## src/rtl/rst_seq.sv

```systemverilog
// Reset sequencer: filters PLL lock, then releases N_CH active-low domain resets in order.
// Optional PLL-lock watchdog is compiled in with `define RST_SEQ_WDOG_EN.
module rst_seq #(
    parameter int N_CH         = 3,
    parameter int STEP_CYC     = 16,
    parameter int LOCK_FILT    = 8,
    parameter int LOCK_TIMEOUT = 4096,
    parameter int PLL_RST_CYC  = 32
) (
    input  logic            sys_clk,
    input  logic            sys_rst,
    input  logic            pll_locked,
    input  logic            sw_rst_req,
    output logic [N_CH-1:0] rstn_out,
    output logic            pll_rst,
    output logic            busy,
    output logic            seq_done,
    output logic [7:0]      lock_loss_cnt
);

    localparam int STEP_W = $clog2(STEP_CYC);
    localparam int FILT_W = (LOCK_FILT > 1) ? $clog2(LOCK_FILT) : 1;
    localparam int IDX_W  = $clog2(N_CH) + 1;

    localparam logic [STEP_W-1:0] STEP_LAST = STEP_W'(STEP_CYC - 1);
    localparam logic [FILT_W-1:0] FILT_LAST = FILT_W'(LOCK_FILT - 1);
    localparam logic [IDX_W-1:0]  IDX_LAST  = IDX_W'(N_CH - 1);

    if (N_CH < 1 || N_CH > 16 || STEP_CYC < 2 || LOCK_FILT < 1 ||
        LOCK_TIMEOUT < 1 || PLL_RST_CYC < 1) begin : g_bad_param
        $error("rst_seq: parameter out of range");
    end

    typedef enum logic [1:0] {RESET_ALL, WAIT_LOCK, RELEASE, DONE} state_t;

    state_t             state_q, state_d;
    logic [1:0]         sync_q;
    logic               lock_s;
    logic [STEP_W-1:0]  step_q, step_d;
    logic [FILT_W-1:0]  filt_q, filt_d;
    logic [IDX_W-1:0]   idx_q, idx_d;
    logic [N_CH-1:0]    rstn_q, rstn_d;
    logic               done_q, done_d;
    logic [7:0]         llc_q, llc_d;
    logic               lock_lost;
    logic               wd_hold;

    assign lock_s = sync_q[1];

    always_ff @(posedge sys_clk) begin
        // NOTE: non-blocking assignments so every register samples pre-edge values.
        if (sys_rst) begin
            sync_q  <= '0;
            state_q <= RESET_ALL;
            step_q  <= '0;
            filt_q  <= '0;
            idx_q   <= '0;
            rstn_q  <= '0;
            done_q  <= 1'b0;
            llc_q   <= '0;
        end else begin
            sync_q  <= {sync_q[0], pll_locked};
            state_q <= state_d;
            step_q  <= step_d;
            filt_q  <= filt_d;
            idx_q   <= idx_d;
            rstn_q  <= rstn_d;
            done_q  <= done_d;
            llc_q   <= llc_d;
        end
    end

    // Lock loss only matters once domains may have been released.
    assign lock_lost = (state_q == RELEASE || state_q == DONE) && !lock_s;

    always_comb begin
        // NOTE: every output of this block gets a default first, so no latches are inferred.
        state_d = state_q;
        step_d  = step_q;
        filt_d  = filt_q;
        idx_d   = idx_q;
        rstn_d  = rstn_q;
        done_d  = 1'b0;
        llc_d   = llc_q;

        if (sw_rst_req || lock_lost) begin
            state_d = RESET_ALL;
            step_d  = '0;
            filt_d  = '0;
            idx_d   = '0;
            rstn_d  = '0;
            if (lock_lost && llc_q != 8'hFF) llc_d = llc_q + 8'd1;
        end else begin
            unique case (state_q)
                RESET_ALL: begin
                    rstn_d = '0;
                    if (step_q == STEP_LAST) begin
                        state_d = WAIT_LOCK;
                        step_d  = '0;
                        filt_d  = '0;
                    end else begin
                        step_d = step_q + 1'b1;
                    end
                end
                WAIT_LOCK: begin
                    if (!lock_s || wd_hold) begin
                        filt_d = '0;
                    end else if (filt_q == FILT_LAST) begin
                        state_d = RELEASE;
                        filt_d  = '0;
                        idx_d   = '0;
                        step_d  = '0;
                    end else begin
                        filt_d = filt_q + 1'b1;
                    end
                end
                RELEASE: begin
                    if (step_q == STEP_LAST) begin
                        rstn_d = rstn_q | (N_CH'(1) << idx_q);
                        step_d = '0;
                        if (idx_q == IDX_LAST) begin
                            state_d = DONE;
                            done_d  = 1'b1;
                        end else begin
                            idx_d = idx_q + 1'b1;
                        end
                    end else begin
                        step_d = step_q + 1'b1;
                    end
                end
                DONE: begin
                end
                default: state_d = RESET_ALL;
            endcase
        end
    end

`ifdef RST_SEQ_WDOG_EN
    localparam int TO_W = (LOCK_TIMEOUT > 1) ? $clog2(LOCK_TIMEOUT) : 1;
    localparam int PR_W = (PLL_RST_CYC > 1) ? $clog2(PLL_RST_CYC) : 1;
    localparam logic [TO_W-1:0] TO_LAST = TO_W'(LOCK_TIMEOUT - 1);
    localparam logic [PR_W-1:0] PR_LAST = PR_W'(PLL_RST_CYC - 1);

    logic [TO_W-1:0] to_q, to_d;
    logic [PR_W-1:0] pr_q, pr_d;
    logic            pll_rst_q, pll_rst_d;

    // Counters only run while staying in WAIT_LOCK; any exit (release, sw request) clears them.
    always_comb begin
        to_d      = to_q;
        pr_d      = pr_q;
        pll_rst_d = pll_rst_q;
        if (state_q == WAIT_LOCK && state_d == WAIT_LOCK) begin
            if (pll_rst_q) begin
                if (pr_q == PR_LAST) begin
                    pll_rst_d = 1'b0;
                    pr_d      = '0;
                    to_d      = '0;
                end else begin
                    pr_d = pr_q + 1'b1;
                end
            end else if (to_q == TO_LAST) begin
                pll_rst_d = 1'b1;
                to_d      = '0;
            end else begin
                to_d = to_q + 1'b1;
            end
        end else begin
            to_d      = '0;
            pr_d      = '0;
            pll_rst_d = 1'b0;
        end
    end

    always_ff @(posedge sys_clk) begin
        if (sys_rst) begin
            to_q      <= '0;
            pr_q      <= '0;
            pll_rst_q <= 1'b0;
        end else begin
            to_q      <= to_d;
            pr_q      <= pr_d;
            pll_rst_q <= pll_rst_d;
        end
    end

    assign wd_hold = pll_rst_q;
    assign pll_rst = pll_rst_q;
`else
    assign wd_hold = 1'b0;
    assign pll_rst = 1'b0;
`endif

    assign rstn_out      = rstn_q;
    assign busy          = (state_q != DONE);
    assign seq_done      = done_q;
    assign lock_loss_cnt = llc_q;

endmodule

```

## config.mk

```make
export PLATFORM = asap7
export DESIGN_NAME = rst_seq
export DESIGN_NICKNAME = d
export VERILOG_FILES = /design/src/rtl/rst_seq.sv
export SDC_FILE = /design/constraint.sdc
export NUM_CORES = 1
export LEC_CHECK = 0
export ABC_AREA = 1
export BUFFER_PORTS_ARGS = -buffer_cell BUFx4_ASAP7_75t_R
export CAP_MARGIN = 10
export CORE_ASPECT_RATIO = 1.25
export CORE_UTILIZATION = 45
export CORNER = BC
export DETAILED_ROUTE_END_ITERATION = 10
export GPL_ROUTABILITY_DRIVEN = 1
export PLACE_DENSITY = 0.77
export SYNTH_ARGS = -nofsm -noshare
export SYNTH_HDL_FRONTEND = slang
export SYNTH_SLANG_ARGS = --single-unit
```

## constraint.sdc

```tcl
# times in ps, capacitances in fF
create_clock -name sys_clk -period 159 [get_ports sys_clk]
set_input_delay 0 -clock sys_clk [delete_from_list [all_inputs] [get_ports sys_clk]]
set_output_delay 0 -clock sys_clk [all_outputs]
set_load 2 [all_outputs]
```

==> out/qor.yml, run 1 <==
clock_tree:
  numCtsBuffers: 3
  cts_buffer_depth: 2
  worstSkewPairLatency_ps: 39
  cts_tree: "built"
  cts.htree.levels: 1
  clock-sinks: 26
  cts-root-buf: "BUFx2"
  clkTransAtPathRegs_ps: 36
yosys:
  synth_comb_area_leader: "simple AND/OR/NAND/NOR gates"
  synth_ff_type: "DFFHQNx1"
  syn_area_um2: 23.37
  synth.distinct_cells: 29
  synthAdderAreaFrac: 0
  syn_nets: 192
  synth-xor-area-share: 0.01372
  synth_seq_cells: 26
  synth-simple-area-share: 0.3007
  ys_seq_area_frac: 0.3244
  synth_cells: 188
  async_flop_share: 0
  synth.avg_cell_area_um2: 0.1243
  yosysWarnings: 1
  synth_compound_area_frac: 0.2545
cells_and_area:
  multi_input_area_um2: 13.31
  layout-drive-gt1-share: 0.3976
  final_cell_count_no_fill: 307
  area_growth_pct: 31.25
  mostFrequentLayoutCells: "BUFx3, INVx1, DFFHQNx1, NAND2x1, AOI21x1"
  final_common_cell: "BUFx3"
  fin_util: 0.6148
  fin_nets: 254
  diodes: 0
  final-seq-area_um2: 7.596
  fillers: 278
critical_path:
  start_kind: "flip-flop"
  critPathTopFamily: "buffers and inverters"
  required_ps: 189
  crit_cells: 8
  critical_path_class: "flip-flop to flip-flop"
  critical_path_arrival_ps: 194
  path_max_fanout: 5
  crit_chain: "BUFx6f, NOR2x2, INVx5, AND3x1, BUFx6f, INVx8, AO21x2, NOR2x2"
  worstRegToRegCells: 8
  cp_num_buf_inv: 4
  cp_slowest_stage_delay_ps: 46
  r2r_slack_ps: -4
  cpMaxStageDelayCell: "DFFHQNx1"
  critPathCaptureType: "flip-flop"
pwr:
  p_per_area_nw_per_um2: 12670
  total_power_uw: 388.5
  comb_power_share: 0.077
  switching_power_uw: 96.00
  switching_share: 0.2471
  power.ir.vdd_worst_uv: 3097
  p_leak_nw: 22.28
  power.internal_uw: 292.5
  pwr-share-seq: 0.638
  power.share.clock: 0.285
global_routing:
  grt_first_pass_wirelength_um: 703
  grt_overflow: 0
  grt_max_degree: 16
  grtUsageTotal: 0.06534
  grt_pass1_vias: 1692
timing:
  grt_setup_unrepaired: "yes"
  worstMarginPinSlew_ps: 54.13
  post-route-min-period_ps: 163.3
  fin_ws_ps: -4.316
  fin_skew_ps: 4.446
  final.period_utilization: 1.027
  fmax_mhz: 6123
  setup_viol: 12
  hold_violations: 0
  relSlewSlack: 0.8308
  slew_violations: 0
floorplanning:
  dieWidth_um: 8.445
  coreArea_um2: 49.89
  die_area_um2: 84.92
  initial_core_util: 0.4684
  fp-row-count: 29
  fp.dieH_um: 10.06
  io_pins: 18
routing:
  routed-wl-m3_um: 217
  wl_m2_um: 147
  drt_iter0_drc: 26
  vias_per_cell: 5.404
  wire_per_inst_um: 1.290
  drtPass1Iterations: 3
  dr_wl_m4_um: 18
  wirelength_um: 396
  final_antenna_net_count: 0
  drc: 0
  dr_total_vias: 1659
outcome:
  violations: "setup timing"
  status: "finished with violations"
placement:
  gp_congestion: 0.5188
  dp_hpwl_um: 324.4
  place_inst: 293
  portBuffers: 16
min_path:
  hold_path_class: "primary input to flip-flop"
  min_path_cells: 5
flow_run:
  maxCapViolations: 0
==> layout make-up <==
class,instances,share of cell area
Clock inverter,1,0.002376
Clock buffer,3,0.007129
Multi-Input combinational cell,122,0.4339
Timing Repair Buffer,62,0.1920
Tie cell,1,0.001426
Tap cell,58,0.05513
Sequential cell,26,0.2476
Inverter,34,0.06036
==> cells by family (layout without fill, tap and decap cells) <==
group           after synthesis  after routing
flops                        26             26
other cells                   1              1
compound gates               53             53
buf+inv                      39            100
xor+xnor                      2              2
simple gates                 67             67
==> synthesized netlist by cell type, types with 3 or more instances <==
| cell type | n | area (um2) |
|---|---|---|
| INVx1 | 28 | 1.225 |
| DFFHQNx1 | 26 | 7.582 |
| AOI21x1 | 22 | 2.566 |
| NAND2x1 | 22 | 1.925 |
| NOR2x1 | 17 | 1.487 |
| OAI21x1 | 12 | 1.400 |
| AO21x1 | 9 | 0.7873 |
| NAND3x1 | 8 | 1.283 |
| AND2x2 | 5 | 0.4374 |
| NOR2x2 | 5 | 0.7290 |
| OA21x2 | 4 | 0.4082 |
| AND3x1 | 3 | 0.2624 |
| BUFx2 | 3 | 0.2187 |
==> state kept, by name, summed over array words and instances, names as in the netlist <==
register       cells
lock_loss_cnt      8
filt_q             3
seq_done           1
idx_q              3
sync_q             2
step_q             4
state_q            2
rstn_out           3
==> power by group through the flow <==
stage | clock network, mW | registers (mW) | logic [mW]
after floorplan | 0 | 0.258 | 0.0173
after global placement | 0 | 0.257 | 0.0246
after detailed placement | 0 | 0.257 | 0.0247
after CTS | 0.112 | 0.248 | 0.0286
after global routing | 0.119 | 0.248 | 0.0311
final | 0.111 | 0.248 | 0.0299
==> tightest hold or removal path, delay by kind of cell <==
| family | cells | cell delay [ps] |
|---|---|---|
| buffers and inverters | 4 | 53 |
| AOI/OAI and AO/OA | 1 | 7 |
==> through the flow <==
step	worst slack, ps	hold WS [ps]	TNS [ps]	area, um2
after floorplan	-9.777	2.153	-79.32	23.37
after global routing	-8.521	5.904	-102.2	30.68
after detailed placement	-2.920	17.78	-17.02	29.42
after global placement	-3.089	17.53	-6.360	29.42
final	-4.316	7.323	-21.46	30.68
after CTS	-3.333	6.609	-7.949	30.47
==> routing by layer <==
metal / up-vias / track usage / part of all wire
M7: - / 0 / 0
M3: 48 / 0.1488 / 0.55
M1: 718 / - / -
M6: 0 / 0 / 0
M5: 0 / 0.02308 / 0.030
M4: 12 / 0.01554 / 0.045
M2: 881 / 0.1265 / 0.37
==> worst paths after layout <==
kind                                               from                       endpoint
worst min-delay path                            sys_rst  lock_loss_cnt[0]$_SDFFE_PP0P_
worst max-delay path            state_q[1]$_SDFFE_PP0P_         filt_q[2]$_SDFFE_PP0P_
worst max register to register  state_q[1]$_SDFFE_PP0P_         filt_q[2]$_SDFFE_PP0P_
worst min register to register     sync_q[0]$_SDFF_PP0_           sync_q[1]$_SDFF_PP0_
==> what timing repair did <==
item                       4_1_cts  5_1_grt
hold buffers                     6        0
hold endpoints to repair        10        0
gates resized for setup          0        3
pin swaps                        7        4
setup endpoints to repair        8       21
setup buffers                    3        1
Note: power is estimated with default switching activity, not from simulation.
==> run 2, diff against run 1 <==
--- a/config.mk
+++ b/config.mk
@@ -14,6 +14,7 @@
 export DETAILED_ROUTE_END_ITERATION = 10
 export GPL_ROUTABILITY_DRIVEN = 1
 export PLACE_DENSITY = 0.77
+export REMOVE_ABC_BUFFERS = 1
 export SYNTH_ARGS = -nofsm -noshare
 export SYNTH_HDL_FRONTEND = slang
 export SYNTH_SLANG_ARGS = --single-unit
==> run 2 against run 1 <==
Compared with the run above: the run still ends with setup timing unresolved; fmax grew 1.1%; via count grew 3.7%; largest cell class unchanged; final area grew 3.6%; sequential cell count is the same.
==> out/qor.yml, run 2 (synthesized netlist as in run 1, its figures left out) <==
floorplanning:
  coreArea_um2: 49.89
  io_pins: 18
  fp.dieH_um: 10.06
  die_area_um2: 84.92
  fp-row-count: 29
  dieWidth_um: 8.445
  initial_core_util: 0.4684
critical_path:
  worstRegToRegCells: 7
  cp_common_cell: "AOI21x1"
  crit_chain: "BUFx3, NAND2x2, AOI21x1, NOR2x2, BUFx6f, NAND3x1, AOI21x1"
  critical_path_class: "flip-flop to flip-flop"
  cp_slowest_stage_delay_ps: 50
  start_kind: "flip-flop"
  critPathCaptureType: "flip-flop"
  required_ps: 190
  crit_cells: 7
  critical_path_arrival_ps: 193
  critPathTopFamily: "flip-flops"
  cpMaxStageDelayCell: "DFFHQNx1"
  path_max_fanout: 5
  cp_num_buf_inv: 2
cells_and_area:
  fin_nets: 262
  diodes: 0
  fillers: 233
  largest_reg_flops: 8
  layout-drive-gt1-share: 0.4125
  multi_input_area_um2: 13.37
  fin_util: 0.6371
  final_common_cell: "BUFx3"
  mostFrequentLayoutCells: "BUFx3, INVx1, DFFHQNx1, NAND2x1, AOI21x1"
  final-seq-area_um2: 7.582
  fin_area_um2: 31.78
  area_growth_pct: 35.99
clock_tree:
  cts.htree.levels: 1
  worstSkewPairLatency_ps: 38
  numCtsBuffers: 3
  clkTransAtPathRegs_ps: 33
  cts_buffer_depth: 2
  clock-sinks: 26
  cts_tree: "built"
  cts-root-buf: "BUFx2"
timing:
  grt_setup_unrepaired: "yes"
  slew_violations: 0
  fmax_mhz: 6192
  worstMarginPinSlew_ps: 54.67
  fin_ws_ps: -2.510
  setup_viol: 9
  hold_ws_ps: 0.9946
  final.period_utilization: 1.016
  post-route-min-period_ps: 161.5
  fin_skew_ps: 3.429
  relSlewSlack: 0.8292
  hold_violations: 0
routing:
  wirelength_um: 406
  drtPass1Iterations: 2
  final_antenna_net_count: 0
  drt_iter0_drc: 17
  dr_total_vias: 1720
  drc: 0
  vias_per_cell: 5.460
  wire_per_inst_um: 1.289
placement:
  dp_hpwl_um: 313.7
  place_area_um2: 29.19
  portBuffers: 16
  gp_congestion: 0.5049
  place_ws_ps: -3.217
outcome:
  status: "finished with violations"
  violations: "setup timing"
global_routing:
  grtUsageTotal: 0.06338
  grt_max_degree: 15
  grt_first_pass_wirelength_um: 685
  grt_overflow: 0
  grt_pass1_vias: 1657
pwr:
  total_power_uw: 396.2
  p_per_area_nw_per_um2: 12470
  power.ir.vdd_worst_uv: 3725
  p_leak_nw: 24.16
min_path:
  hold_path_class: "primary input to flip-flop"
  min_path_cells: 5
flow_run:
  maxCapViolations: 0
[run 2: changes by cell type in the layout (fill, tap and decap cells not counted), sizes merged]
cell / delta
INV: -1
BUF: +9
[run 2: what timing repair did]
action | in CTS | in global routing
resized for setup | 1 | 7
setup buffers | 5 | 11
endpoints found under the setup margin | 11 | 20
endpoints found under the hold margin | 10 | 0
pin swaps | 5 | 10
hold buffers | 5 | 0
[run 2: per-layer routing]
metal  part of all wire  global-route usage  up-vias  wire, um
M6                    0                   0        0         0
M4                0.062             0.01654       14        25
M2                 0.38              0.1322      906       155
M1                    -                   -      734         -
M7                    0                   0        -         0
M3                 0.52              0.1372       66       213
M5                0.027             0.02000        0        11
[run 2: final cells by class]
| type | instances | share of cell area |
|---|---|---|
| Clock buffer | 4 | 0.01055 |
| Inverter | 34 | 0.05780 |
| Multi-Input combinational cell | 122 | 0.4206 |
| Sequential cell | 26 | 0.2385 |
| Tap cell | 58 | 0.05321 |
| Tie cell | 1 | 0.001376 |
| Timing Repair Buffer | 70 | 0.2179 |
[run 2: worst register-to-register path: stages, from the launching register on]
cell	delay, ps
DFFHQNx1	50
BUFx3	22
NAND2x2	13
AOI21x1	13
NOR2x2	20
BUFx6f	18
NAND3x1	9
AOI21x1	10
[run 2: per-stage QoR]
step	setup TNS (ps)	std cells
3_5_place_dp	-10.02	290
5_1_grt	-80.39	315
2_1_floorplan	-541.9	183
4_1_cts	-7.502	304
3_3_place_gp	-3.953	290
6_report	-12.86	315
[run 2: path summary, 6_finish.rpt]
kind	from	slack, ps	endpoint
worst min register to register	sync_q[0]$_SDFF_PP0_	35	sync_q[1]$_SDFF_PP0_
worst max register to register	state_q[0]$_SDFFE_PP0P_	-3	state_q[1]$_SDFFE_PP0P_
worst min-delay path	sys_rst	1	lock_loss_cnt[6]$_SDFFE_PP0P_
worst max-delay path	state_q[0]$_SDFFE_PP0P_	-3	state_q[1]$_SDFFE_PP0P_
[run 2: where the power goes]
group          leakage [nW]  internal (mW)  switching, mW  total [mW]
logic                  19.7         0.0161         0.0144      0.0304
clock network         0.217         0.0410         0.0770       0.118
registers              4.28          0.247        0.00113       0.248
